This design was run with a modified .lib file in place of the original IHP SG13G2 PDK's. Gate delays, capacitances and power were changed (see the excerpt below), so these are not the results of the original IHP SG13G2. The PDK's .lef, .gds and wire RC files are unchanged.

--- src/rtl/majority_voter.sv ---
// majority_voter
//   Triple-modular-redundancy bit voter with per-voter fault tracking.
//   Produces the 2-of-3 majority of three vote bits combinationally, plus a
//   registered copy, unanimity/popcount status and sticky per-voter fault
//   flags for voters that disagree with the majority for FAULT_LIMIT
//   consecutive cycles.
//
// Parameters
//   FAULT_LIMIT     consecutive disagreeing cycles that mark a voter faulty (1..255)
//
// Ports
//   votes           in   [2:0]  one vote bit per voter, bit i is voter i
//   y               out         combinational majority of votes
//   clk             in          rising-edge clock
//   reset           in          asynchronous active-high reset
//   clear_fault     in          synchronous clear of fault flags and run counters
//   y_q             out         y registered on clk
//   unanimous       out         1 when votes is 3'b000 or 3'b111
//   count           out  [1:0]  number of 1 bits in votes
//   fault           out  [2:0]  sticky fault flag per voter
//   disagree_total  out  [15:0] saturating count of non-unanimous cycles
//
// Build option
//   MAJORITY_VOTER_STATS_EN  when defined, disagree_total is a real counter;
//                            otherwise it is tied to zero and no register is built.
module majority_voter #(
   parameter int unsigned FAULT_LIMIT = 4
) (
   input  logic [2:0]  votes,
   output logic        y,
   input  logic        clk,
   input  logic        reset,
   input  logic        clear_fault,
   output logic        y_q,
   output logic        unanimous,
   output logic [1:0]  count,
   output logic [2:0]  fault,
   output logic [15:0] disagree_total
);

   localparam int unsigned RUN_W = $clog2(FAULT_LIMIT + 1);
   localparam logic [RUN_W-1:0] RUN_MAX = RUN_W'(FAULT_LIMIT);

   logic [2:0][RUN_W-1:0] run_q, run_d;
   logic [2:0]            fault_q, fault_d;

   // Combinational status
   always_comb begin
      y         = (votes[0] & votes[1]) | (votes[0] & votes[2]) | (votes[1] & votes[2]);
      unanimous = (votes == 3'b000) || (votes == 3'b111);
      count     = 2'(votes[0]) + 2'(votes[1]) + 2'(votes[2]);
   end

   // Per-voter consecutive-disagreement tracking; clear wins over a same-edge set.
   always_comb begin
      run_d   = run_q;
      fault_d = fault_q;
      for (int unsigned i = 0; i < 3; i++) begin
         if (clear_fault) begin
            run_d[i]   = '0;
            fault_d[i] = 1'b0;
         end else if (votes[i] != y) begin
            if (run_q[i] != RUN_MAX) begin
               run_d[i] = run_q[i] + 1'b1;
            end
            if (run_d[i] == RUN_MAX) begin
               fault_d[i] = 1'b1;
            end
         end else begin
            run_d[i] = '0;
         end
      end
   end

   always_ff @(posedge clk or posedge reset) begin
      if (reset) begin
         y_q     <= 1'b0;
         run_q   <= '0;
         fault_q <= '0;
      end else begin
         y_q     <= y;
         run_q   <= run_d;
         fault_q <= fault_d;
      end
   end

   assign fault = fault_q;

`ifdef MAJORITY_VOTER_STATS_EN
   logic [15:0] total_q, total_d;

   // Saturating count of cycles where the voters were not unanimous; only reset clears it.
   always_comb begin
      total_d = total_q;
      if (!unanimous && (total_q != 16'hFFFF)) begin
         total_d = total_q + 16'd1;
      end
   end

   always_ff @(posedge clk or posedge reset) begin
      if (reset) begin
         total_q <= '0;
      end else begin
         total_q <= total_d;
      end
   end

   assign disagree_total = total_q;
`else
   assign disagree_total = '0;
`endif

endmodule

--- config.mk ---
export PLATFORM = ihp-sg13g2
export DESIGN_NAME = majority_voter
export DESIGN_NICKNAME = d
export VERILOG_FILES = /design/src/rtl/majority_voter.sv
export SDC_FILE = /design/constraint.sdc
export NUM_CORES = 1
export LEC_CHECK = 0
export ABC_AREA = 1
export BUFFER_PORTS_ARGS = -buffer_cell sg13g2_buf_2
export CORE_AREA = 35 35 98 101
export DETAILED_ROUTE_END_ITERATION = 16
export DIE_AREA = 0 0 133 136
export LIB_FILES = /design/modified/sg13g2_stdcell_typ_1p20V_25C.lib
export SETUP_SLACK_MARGIN = 0.1
export SYNTH_ARGS = -nofsm -noshare
export SYNTH_HDL_FRONTEND = slang
export SYNTH_SLANG_ARGS = --single-unit
--- constraint.sdc ---
create_clock -name clk -period 1.1 [get_ports clk]
set_input_delay 0.22 -clock clk [delete_from_list [all_inputs] [get_ports clk]]
set_output_delay 0.22 -clock clk [all_outputs]
set_load 0.01 [all_outputs]
--- ihp-sg13g2_excerpts/config.mk ---
# From ihp-sg13g2/config.mk (excerpt)
# The design's config.mk overrides what is set with ?=.
export DONT_USE_CELLS += \
sg13g2_lgcp_1 \
sg13g2_sighold \
sg13g2_slgcp_1 \
sg13g2_dfrbp_2
export CORE_MARGIN ?= 17.5
export PLACE_DENSITY ?= 0.65
export MIN_ROUTING_LAYER    ?= Metal2
export MAX_ROUTING_LAYER    ?= Metal5
--- ihp-sg13g2_excerpts/tech.lef ---
# From ihp-sg13g2/lef/sg13g2_tech.lef (excerpt)
LAYER Metal2
  TYPE ROUTING ;
  DIRECTION VERTICAL ;
  PITCH 0.48 ;
  WIDTH 0.20 ;
END Metal2
LAYER Metal3
  TYPE ROUTING ;
  DIRECTION HORIZONTAL ;
  PITCH 0.42 ;
  WIDTH 0.20 ;
END Metal3
LAYER Metal4
  TYPE ROUTING ;
  DIRECTION VERTICAL ;
  PITCH 0.48 ;
  WIDTH 0.20 ;
END Metal4
LAYER Metal5
  TYPE ROUTING ;
  DIRECTION HORIZONTAL ;
  PITCH 0.42 ;
  WIDTH 0.20 ;
END Metal5
# From ihp-sg13g2/lef/sg13g2_stdcell.lef (excerpt)
SITE CoreSite
  CLASS CORE ;
  SIZE 0.48 BY 3.78 ;
END CoreSite
--- ihp-sg13g2_excerpts/setRC.tcl ---
# From ihp-sg13g2/setRC.tcl (excerpt)
# kohm/um and pF/um, for estimates until the routed wires are extracted.
set_layer_rc -layer Metal2 -resistance 2.53519E-03 -capacitance 1.69121E-04
set_layer_rc -layer Metal3 -resistance 1.54329E-03 -capacitance 1.82832E-04
set_layer_rc -layer Metal4 -resistance 6.31424E-04 -capacitance 1.66454E-04
set_layer_rc -layer Metal5 -resistance 6.84051E-04 -capacitance 8.57431E-05
set_wire_rc -signal -resistance 2.07259E-03 -capacitance 1.73072E-04
set_wire_rc -clock -resistance 2.48603E-03 -capacitance 1.44812E-04
--- ihp-sg13g2_excerpts/modified/cells.lib ---
/* modified .lib: these are not the original PDK's values */
/* An excerpt, not the whole library; the values are the modified ones that the flow read. Cells:
   for some kinds of gate, the type with the most instances after synthesis (run 1). It also covers
   part of the worst setup path after synthesis (run 1). Delay tables are given for some arcs of
   that path, cut to the rows and columns near its slews and loads. The other tables are samples,
   cut to their first index points. Everything else is left out. */
/* /design/modified/sg13g2_stdcell_typ_1p20V_25C.lib (modified) */
library (sg13g2_stdcell_typ_1p20V_25C) {
  delay_model : table_lookup;
  capacitive_load_unit (1,pf);
  leakage_power_unit : "1pW";
  time_unit : "1ns";
  voltage_unit : "1V";
  input_threshold_pct_fall : 50;
  input_threshold_pct_rise : 50;
  nom_voltage : 1.2;
  output_threshold_pct_fall : 50;
  output_threshold_pct_rise : 50;
  slew_lower_threshold_pct_fall : 20;
  slew_lower_threshold_pct_rise : 20;
  slew_upper_threshold_pct_fall : 80;
  slew_upper_threshold_pct_rise : 80;
  power_lut_template (POWER_7x7ds1) {
    variable_1 : input_transition_time;
    variable_2 : total_output_net_capacitance;
  }
  lu_table_template (TIMING_DELAY_7x7ds1) {
    variable_1 : input_net_transition;
    variable_2 : total_output_net_capacitance;
  }
  power_lut_template (passive_POWER_7x1ds1) {
    variable_1 : input_transition_time;
  }
  cell (sg13g2_a21oi_1) {
    area : 9.072;
    cell_leakage_power : 62.9624;
    pin (Y) {
      direction : "output";
      function : "!((A1*A2)+B1)";
      max_capacitance : 0.3;
      timing () {
        related_pin : "A2";
        timing_sense : negative_unate;
        timing_type : combinational;
        cell_fall (TIMING_DELAY_7x7ds1) {
          index_1 ("0.0186, 0.0966");
          index_2 ("0.001, 0.0234, 0.039");
          values ( \
            "0.039791, 0.125801, 0.18405", \
            "0.0659979, 0.159781, 0.218513" \
          );
        }
      }
    }
    pin (A1) {
      direction : "input";
      capacitance : 0.00370712;
    }
    pin (A2) {
      direction : "input";
      capacitance : 0.00375087;
    }
    pin (B1) {
      direction : "input";
      capacitance : 0.0035403;
    }
  }
  cell (sg13g2_buf_1) {
    area : 7.2576;
    cell_leakage_power : 56.2617;
    pin (X) {
      direction : "output";
      function : "A";
      max_capacitance : 0.3;
      timing () {
        related_pin : "A";
        timing_sense : positive_unate;
        timing_type : combinational;
        cell_rise (TIMING_DELAY_7x7ds1) {
          index_1 ("0.0186, 0.0966, 0.174, 0.3294");
          index_2 ("0.001, 0.0234");
          values ( \
            "0.0487069, 0.113009", \
            "0.0813148, 0.146243", \
            "0.101712, 0.167363", \
            "0.13025, 0.19865" \
          );
        }
      }
      internal_power () {
        related_pin : "A";
        rise_power (POWER_7x7ds1) {
          index_1 ("0.0186, 0.0966");
          index_2 ("0.001, 0.0234, 0.039");
          values ( \
            "0.00668587, 0.00716557, 0.00715325", \
            "0.00636837, 0.00676156, 0.00685141" \
          );
        }
      }
    }
    pin (A) {
      direction : "input";
      capacitance : 0.00305558;
    }
  }
  cell (sg13g2_dfrbpq_1) {
    area : 48.9888;
    cell_leakage_power : 423.728;
    pin (Q) {
      direction : "output";
      function : "IQ";
      max_capacitance : 0.3;
      timing () {
        related_pin : "CLK";
        timing_sense : non_unate;
        timing_type : rising_edge;
        cell_rise (TIMING_DELAY_7x7ds1) {
          index_1 ("0.0186, 0.0966, 0.174");
          index_2 ("0.001, 0.0234, 0.039");
          values ( \
            "0.221963, 0.31461, 0.376118", \
            "0.275314, 0.368777, 0.43045", \
            "0.311764, 0.405055, 0.466713" \
          );
        }
      }
    }
    pin (CLK) {
      direction : "input";
      capacitance : 0.00290816;
      internal_power () {
        rise_power (passive_POWER_7x1ds1) {
          index_1 ("0.0186, 0.0966");
          values ( \
            "0.00961072, 0.00927463" \
          );
        }
      }
    }
    pin (D) {
      direction : "input";
      capacitance : 0.0014906;
    }
    pin (RESET_B) {
      direction : "input";
      capacitance : 0.00534099;
    }
    ff (IQ,IQN) {
      clear : "RESET_B'";
      clocked_on : "CLK";
      next_state : "D";
    }
  }
  cell (sg13g2_inv_1) {
    area : 5.4432;
    cell_leakage_power : 37.8019;
    pin (Y) {
      direction : "output";
      function : "!(A)";
      max_capacitance : 0.3;
      timing () {
        related_pin : "A";
        timing_sense : negative_unate;
        timing_type : combinational;
        cell_rise (TIMING_DELAY_7x7ds1) {
          index_1 ("0.0186, 0.0966");
          index_2 ("0.001, 0.0234, 0.039");
          values ( \
            "0.0246776, 0.101876, 0.153764", \
            "0.0478001, 0.152855, 0.20681" \
          );
        }
      }
    }
    pin (A) {
      direction : "input";
      capacitance : 0.00389973;
    }
  }
  cell (sg13g2_nand2_1) {
    area : 7.2576;
    cell_leakage_power : 77.1833;
    pin (Y) {
      direction : "output";
      function : "!(A*B)";
      max_capacitance : 0.3;
      timing () {
        related_pin : "A";
        timing_sense : negative_unate;
        timing_type : combinational;
        cell_rise (TIMING_DELAY_7x7ds1) {
          index_1 ("0.0186, 0.0966, 0.174");
          index_2 ("0.001, 0.0234");
          values ( \
            "0.0206734, 0.0790429", \
            "0.0397721, 0.117857", \
            "0.0493032, 0.14861" \
          );
        }
      }
      internal_power () {
        related_pin : "B";
        rise_power (POWER_7x7ds1) {
          index_1 ("0.0186, 0.0966");
          index_2 ("0.001, 0.0234, 0.039");
          values ( \
            "0.00147698, 0.00158869, 0.00157", \
            "0.00136147, 0.00148561, 0.00148955" \
          );
        }
      }
    }
    pin (A) {
      direction : "input";
      capacitance : 0.00363627;
    }
    pin (B) {
      direction : "input";
      capacitance : 0.00375243;
    }
  }
  cell (sg13g2_nor2_1) {
    area : 7.2576;
    cell_leakage_power : 52.2418;
    pin (Y) {
      direction : "output";
      function : "!(A+B)";
      max_capacitance : 0.3;
      timing () {
        related_pin : "B";
        timing_sense : negative_unate;
        timing_type : combinational;
        cell_rise (TIMING_DELAY_7x7ds1) {
          index_1 ("0.0186, 0.0966, 0.174");
          index_2 ("0.001, 0.0234");
          values ( \
            "0.0276461, 0.13095", \
            "0.0454883, 0.158487", \
            "0.0551259, 0.18443" \
          );
        }
      }
    }
    pin (A) {
      direction : "input";
      capacitance : 0.00361841;
    }
    pin (B) {
      direction : "input";
      capacitance : 0.00347368;
    }
  }
  cell (sg13g2_o21ai_1) {
    area : 9.072;
    cell_leakage_power : 72.1848;
    pin (Y) {
      direction : "output";
      function : "!((A1+A2)*B1)";
      max_capacitance : 0.3;
      timing () {
        related_pin : "A1";
        timing_sense : negative_unate;
        timing_type : combinational;
        cell_rise (TIMING_DELAY_7x7ds1) {
          index_1 ("0.0186, 0.0966");
          index_2 ("0.001, 0.0234");
          values ( \
            "0.0507995, 0.169957", \
            "0.0724647, 0.194584" \
          );
        }
      }
    }
    pin (A1) {
      direction : "input";
      capacitance : 0.00465274;
    }
    pin (A2) {
      direction : "input";
      capacitance : 0.00461003;
    }
    pin (B1) {
      direction : "input";
      capacitance : 0.00442929;
    }
  }
  cell (sg13g2_tielo) {
    area : 7.2576;
    cell_leakage_power : 49.1708;
    pin (L_LO) {
      direction : "output";
      function : "0";
    }
  }
  cell (sg13g2_xnor2_1) {
    area : 14.5152;
    cell_leakage_power : 138.285;
    pin (Y) {
      direction : "output";
      function : "!(A^B)";
      max_capacitance : 0.3;
      timing () {
        related_pin : "A";
        timing_sense : non_unate;
        timing_type : combinational;
        cell_rise (TIMING_DELAY_7x7ds1) {
          index_1 ("0.0186, 0.0966");
          index_2 ("0.001, 0.0234, 0.039");
          values ( \
            "0.0658193, 0.225562, 0.33438", \
            "0.0991447, 0.264485, 0.373744" \
          );
        }
      }
    }
    pin (A) {
      direction : "input";
      capacitance : 0.00775807;
    }
    pin (B) {
      direction : "input";
      capacitance : 0.00702187;
    }
  }
}
The following results are with the modified .lib, not the original.
## Use of the excerpt's cells after synthesis (run 1)

Instances and area:

| cell type | number | area (µm²) |
|---|---|---|
| buf_1 | 17 | 123.4 |
| nand2_1 | 14 | 101.6 |
| dfrbpq_1 | 13 | 636.9 |
| inv_1 | 10 | 54.4 |
| o21ai_1 | 8 | 72.6 |
| nor2_1 | 6 | 43.5 |
| a21oi_1 | 3 | 27.2 |
| xnor2_1 | 2 | 29.0 |
| tielo | 1 | 7.3 |
| other types (11) | 24 | 254.0 |
| total | 98 | 1,349.9 |

## Slew, load and delay along the worst setup path after synthesis (run 1)

Ideal clock, no wire load.

| launch | value |
|---|---|
| path type | input-to-output |
| arrival at the input port | 0.2200 ns |

Arcs:

| cell type | arc | transitions | slew at the input (ns) | fanout | load capacitance (pF) | arc delay (ns) |
|---|---|---|---|---|---|---|
| a21oi_1 | A2->Y | rise->fall | 0.0000 | 3 | 0.0132 | 0.0795 |
| nor2_1 | B->Y | fall->rise | 0.0845 | 4 | 0.0184 | 0.1291 |
| buf_1 | A->X | rise->rise | 0.1337 | 1 | 0.0100 | 0.1173 |

| end of the path | value |
|---|---|
| arrival | 0.5460 ns |
| data required time | 0.8800 ns |
| slack | 0.3340 ns |

The following results are with the modified .lib, not the original.
==> results of run 1 <==
cells in the final DEF, fill, tap and decap left out, types with 3 or more instances in the layout:
cell type	instances
tielo	16
nand2_1	14
o21ai_1	8
nor2_2	6
buf_1	3
buf_2	16
dfrbpq_1	13
nand2_2	3
inv_1	10
nor2_1	5
nor3_1	3
sequential cells by signal, summed over array words and instances, names as in the netlist:
register / count
fault: 3
y_q: 1
run_q: 9
kinds of logic after synthesis:
kind of cell	Yosys count
and+or+nand+nor	40
buffers and inverters	29
AOI/OAI and AO/OA	13
DFF	13
xor gates and xnor gates	2
other	1
how the worst min path moves through the flow:
stage / start / to / slack, ns / cells past startpoint
after global placement: fault[2]$_DFFE_PP0P_ / fault[2]$_DFFE_PP0P_ / 0.38 / 2
after floorplan: clear_fault / fault[0]$_DFFE_PP0P_ / 0.35 / 3
after global routing: clear_fault / fault[0]$_DFFE_PP0P_ / 0.26 / 4
after CTS: clear_fault / fault[0]$_DFFE_PP0P_ / 0.25 / 4
after detailed placement: fault[2]$_DFFE_PP0P_ / fault[2]$_DFFE_PP0P_ / 0.38 / 2
final: clear_fault / fault[0]$_DFFE_PP0P_ / 0.25 / 4
area by class of cell:
type	count	area, µm²	area share
clock buffers	4	34.5	0.0228
inverters	12	68.9	0.0456
multi-input cells	55	523	0.346
flip-flops and latches	13	637	0.421
tie cells	16	116	0.0768
repair buffers	15	132	0.0876
stage by stage:
| stage | cells | power, mW | setup WS, ns | util | hold slack, ns |
|---|---|---|---|---|---|
| final | 115 | 0.856 | 0.188 | 0.397 | 0.254 |
| after CTS | 115 | 0.858 | 0.110 | 0.396 | 0.251 |
| after global routing | 115 | 0.889 | 0.146 | 0.397 | 0.257 |
| after floorplan | 113 | 0.657 | 0.323 | - | 0.353 |
| after detailed placement | 111 | 0.684 | 0.0983 | 0.386 | 0.379 |
| after global placement | 111 | 0.681 | 0.164 | 0.386 | 0.375 |
timing repair:
| item | CTS | global route |
|---|---|---|
| gates cloned | 0 | 0 |
| gates resized for setup | 1 | 1 |
| hold buffers | 0 | 0 |
| endpoints found under the setup margin | 1 | 1 |
worst max-delay path, cell delays in order:
cell and delay (ns):
buf_2 0.10, nor2_2 0.10, inv_1 0.06, o21ai_1 0.09, buf_2 0.11
metal layers:
layer   vias up  wire length [µm]  share of wire  global-route usage
Metal4        0                82          0.027                   0
Metal5        -                 0              0                   0
Metal2      236              1700           0.57              0.0570
Metal1      319                 -              -                   -
Metal3       12              1210           0.40              0.0356
report_power, final:
group          internal [mW]  switching (mW)
Clock                 0.0762           0.103
Combinational         0.0339          0.0749
Sequential             0.562         0.00588
==> flow_summary.json, run 1 <==
{
  "fmax_mhz": 1100,
  "drtIter0Drc": 55,
  "antenna_found_initial": 0,
  "worstReg2RegStart": "run_q[3]$_DFF_PP0_",
  "wirelength_um": 2990,
  "leakagePower_nw": 123,
  "finalSetupTns_ns": 0,
  "placementRows": 16,
  "fin_crit_ns": 0.912,
  "clockRootBuffer": "buf_2",
  "synthMuxAreaShare": 0,
  "synth-compound-area-share": 0.0927,
  "htree_levels": 1,
  "postSynthAreaPerCell_um2": 13.8,
  "critPathRequiredTime_ns": 0.88,
  "track_usage": 0.0225,
  "cts_tree": "done",
  "synth-main-ff-cell": "dfrbpq_1",
  "rsz0062_at_grt": "false",
  "num_vias": 567,
  "synth.distinct_cells": 20,
  "worst_setup_path_end_kind": "output port",
  "timing.final.crit_share": 0.829,
  "synth-xor-area-share": 0.0215,
  "layout.nets": 122,
  "timing.critical_path.from": "votes[1]",
  "worstMarginPinSlew_ns": 0.200,
  "fill_cells": 250,
  "routedWlPerCell_um": 26.0,
  "netlist.area_leader.share": 0.472,
  "yosysWarnings": 1,
  "reg2reg_slack_ns": 0.28,
  "drive_above_1_share": 0.278,
  "synth_comb_area_leader": "simple AND/OR/NAND/NOR gates",
  "ys_seq_area_frac": 0.472,
  "status": "finished, final reports clean",
  "cts_buffers": 3,
  "cts_sinks": 13,
  "p_per_area_mw_per_mm2": 566,
  "die_area_mm2": 0.0181,
  "drv_fanout": 0,
  "setup.worst_path.class": "in2out",
  "synth.area.top_cells": "dfrbpq_1, buf_1, nand2_1, o21ai_1, inv_1",
  "synth-simple-area-share": 0.266,
  "ant_nets": 0,
  "die_y_um": 136,
  "placed_area_mm2": 0.00147,
  "grt_pass1_wl_um": 4260,
  "irDropWorstVdd_v": 0.00299,
  "die_w_um": 133,
  "report.final.slew_viol_count": 0,
  "arrival_ns": 0.69,
  "finalInstanceArea_mm2": 0.00151,
  "synth_area_mm2": 0.00135,
  "synth_top_cell_by_area": "dfrbpq_1",
  "io-pin-count": 30,
  "remaining_drc_errors": 0,
  "dr.pass1.iters": 4,
  "hold_violations": 0,
  "ys_top_cells_by_count": "buf_1, nand2_1, dfrbpq_1",
  "viasPerCell": 4.93,
  "grt-ovfl-total": 0,
  "critPathCapture": "unanimous",
  "synthCells": 98,
  "ys_seq_elements": 13,
  "initial_core_util": 0.355,
  "skew_ns": 0.00521,
  "max_slew_margin": 0.920,
  "portBuffers": 13,
  "antennaDiodeCount": 0,
  "grt_max_degree": 9,
  "crit_path_max_fanout": 7,
  "cap_violations": 0,
  "area_growth_pct": 12.0,
  "yosysMostFrequentCell": "buf_1",
  "r2r-end": "fault[1]$_DFFE_PP0P_",
  "setup_viol": 0,
  "hp-class": "in2reg",
  "clk_latency_ns": 0.18,
  "hpwl_um": 2520,
  "cts.clk_slew.worst_paths_ns": 0.07,
  "clock_path_buffers": 2,
  "reg2reg_depth": 6,
  "core_area_mm2": 0.00380,
  "post_cts.repair.setup_buffers": 0,
  "routabilityCongestion": 0.534,
  "cp-start-kind": "input port",
  "grt_pass1_vias": 613,
  "well_tap_count": 0
}
Power figures use the tool's default switching activity.
==> inputs of run 2 (changes only) <==
==> constraint.sdc (replaced) <==
create_clock -name clk -period 0.8 [get_ports clk]
set_input_delay 0.16 -clock clk [delete_from_list [all_inputs] [get_ports clk]]
set_output_delay 0.16 -clock clk [all_outputs]
set_load 0.01 [all_outputs]
The following results are with the modified .lib, not the original.
==> run 2 against run 1 <==
Die area unchanged; worst setup slack worse by 0.17 ns; first-iteration DRC count down 15%; clock-buffer cell count unchanged; largest power group unchanged; wire length up 8.6%; clock skew up 0.00097 ns; highest routed layer unchanged; sequential power up 39%; clock power up 39%.
==> flow_summary.json, run 2 (synthesis gave the netlist of run 1 again) <==
{
  "r2r-end": "fault[0]$_DFFE_PP0P_",
  "worst_setup_path_end_kind": "flop",
  "wl_metal2_um": 1350,
  "timing.critical_path.from": "run_q[2]$_DFF_PP0_",
  "num_vias": 657,
  "max_stage_delay_ns": 0.31,
  "track_usage": 0.0246,
  "hold_violations": 0,
  "drv_fanout": 0,
  "top_layer": "Metal4",
  "die_w_um": 133,
  "clk_latency_ns": 0.18,
  "grt_max_degree": 9,
  "setup_viol": 0,
  "critPathRequiredTime_ns": 0.83,
  "initial_core_util": 0.355,
  "grt-ovfl-total": 0,
  "cap_violations": 0,
  "wirelength_um": 3240,
  "antennaDiodeCount": 0,
  "critPathCapture": "fault[0]$_DFFE_PP0P_",
  "clock_path_buffers": 2,
  "dp_cells": 114,
  "drtIter0Drc": 47,
  "reg2reg_slack_ns": 0.02,
  "hold_ws_ns": 0.202,
  "status": "finished, final reports clean",
  "hpwl_um": 2440,
  "routabilityCongestion": 0.543,
  "die_y_um": 136,
  "cp-start-kind": "flop",
  "max_slew_margin": 0.925,
  "crit_slowest_cell": "dfrbpq_2",
  "io-pin-count": 30,
  "layout.nets": 142,
  "largest-register": "run_q",
  "cts.clk_slew.worst_paths_ns": 0.08,
  "clockRootBuffer": "buf_2",
  "fmax_mhz": 1280,
  "portBuffers": 13,
  "core_area_mm2": 0.00380,
  "layout_common_cells": "buf_1, tielo, nand2_1, buf_2, dfrbpq_2",
  "skew_ns": 0.00618,
  "timing.final.crit_share": 0.973,
  "area_growth_pct": 40.7,
  "final_util": 0.500,
  "dr.pass1.iters": 4,
  "placementRows": 16,
  "crit_path_max_fanout": 3,
  "fill_cells": 224,
  "arrival_ns": 0.81,
  "reg2reg_depth": 5,
  "htree_levels": 1,
  "final_common_cell": "buf_1",
  "holdBufCountCts": 0,
  "fin_crit_ns": 0.778,
  "antenna_found_initial": 0,
  "worstReg2RegStart": "run_q[2]$_DFF_PP0_",
  "grt_pass1_wl_um": 4660,
  "irDropWorstVdd_v": 0.00493,
  "hp-class": "in2reg",
  "hold_path_depth": 4,
  "routedWlPerCell_um": 24.0,
  "metal3_length_um": 1850,
  "drive_above_1_share": 0.437,
  "well_tap_count": 0,
  "critPathMostFrequentCell": "nand2_1",
  "die_area_mm2": 0.0181,
  "leakagePower_nw": 107,
  "crit_chain": "inv_2 > buf_1 > o21ai_1 > nand2_1 > nand2_1",
  "cts_sinks": 13,
  "cts_tree": "done",
  "finalNonFillerCells": 135,
  "ant_nets": 0,
  "worstMarginPinSlew_ns": 0.187,
  "wl_metal4_um": 40,
  "grt_pass1_vias": 698,
  "largest_register_ffs": 9,
  "rsz0062_at_grt": "true",
  "setup.worst_path.class": "reg2reg",
  "report.final.slew_viol_count": 0,
  "viasPerCell": 4.87,
  "remaining_drc_errors": 0,
  "p_per_area_mw_per_mm2": 668,
  "cts_buffers": 3
}
## run 2: changes by cell type in the layout (fill, tap and decap cells not counted), sizes merged
cell  before  now
buf       19   39
## run 2: where the power goes
part,total [mW],internal (mW),switching (mW)
registers,0.789,0.779,0.0103
clock network,0.248,0.105,0.143
logic,0.232,0.113,0.119
total,1.27,0.996,0.272
## run 2: through the flow
stage	area [µm²]	TNS (ns)	total power, mW	worst slack (ns)
after global placement	1520	0	0.950	0.0133
after CTS	1720	0	1.22	0.0438
after detailed placement	1520	-0.00451	0.953	-0.00451
final	1900	0	1.27	0.0215
after global routing	1900	-0.0650	1.32	-0.0348
after floorplan	1470	0	0.907	0.0973
## run 2: how the worst min path moves through the flow
| stage | end | from | slack [ns] |
|---|---|---|---|
| 2_1_floorplan | fault[0]$_DFFE_PP0P_ | clear_fault | 0.30 |
| 3_3_place_gp | fault[1]$_DFFE_PP0P_ | fault[1]$_DFFE_PP0P_ | 0.37 |
| 3_5_place_dp | fault[1]$_DFFE_PP0P_ | fault[1]$_DFFE_PP0P_ | 0.38 |
| 4_1_cts | fault[0]$_DFFE_PP0P_ | clear_fault | 0.19 |
| 5_1_grt | run_q[3]$_DFF_PP0_ | votes[0] | 0.20 |
| 6_report | fault[0]$_DFFE_PP0P_ | clear_fault | 0.20 |
## run 2: cell type report
cell class,instances,area [µm²],area share
Inverter,12,81.6,0.0430
Timing Repair Buffer,35,450,0.237
Multi-Input combinational cell,55,562,0.296
Clock buffer,4,34.5,0.0181
Tie cell,16,116,0.0611
Sequential cell,13,655,0.345
## run 2: critical path, delay by kind of cell, from the launching register on
family                 cells  cell delay, ns
AOI/OAI and AO/OA          1            0.09
buffers and inverters      2            0.13
DFF                        1            0.31
and+or+nand+nor            2            0.10
## run 2: repair_timing
item / CTS / global route
setup buffers: 9 / 8
gates resized for setup: 16 / 16
gates cloned: 0 / 0
pin swaps: 6 / 9
setup endpoints to repair: 17 / 18
## run 2: layer usage
metal,track usage,vias to the layer above
Metal5,0,-
Metal4,0,0
Metal3,0.0516,11
Metal2,0.0459,283
Metal1,-,363
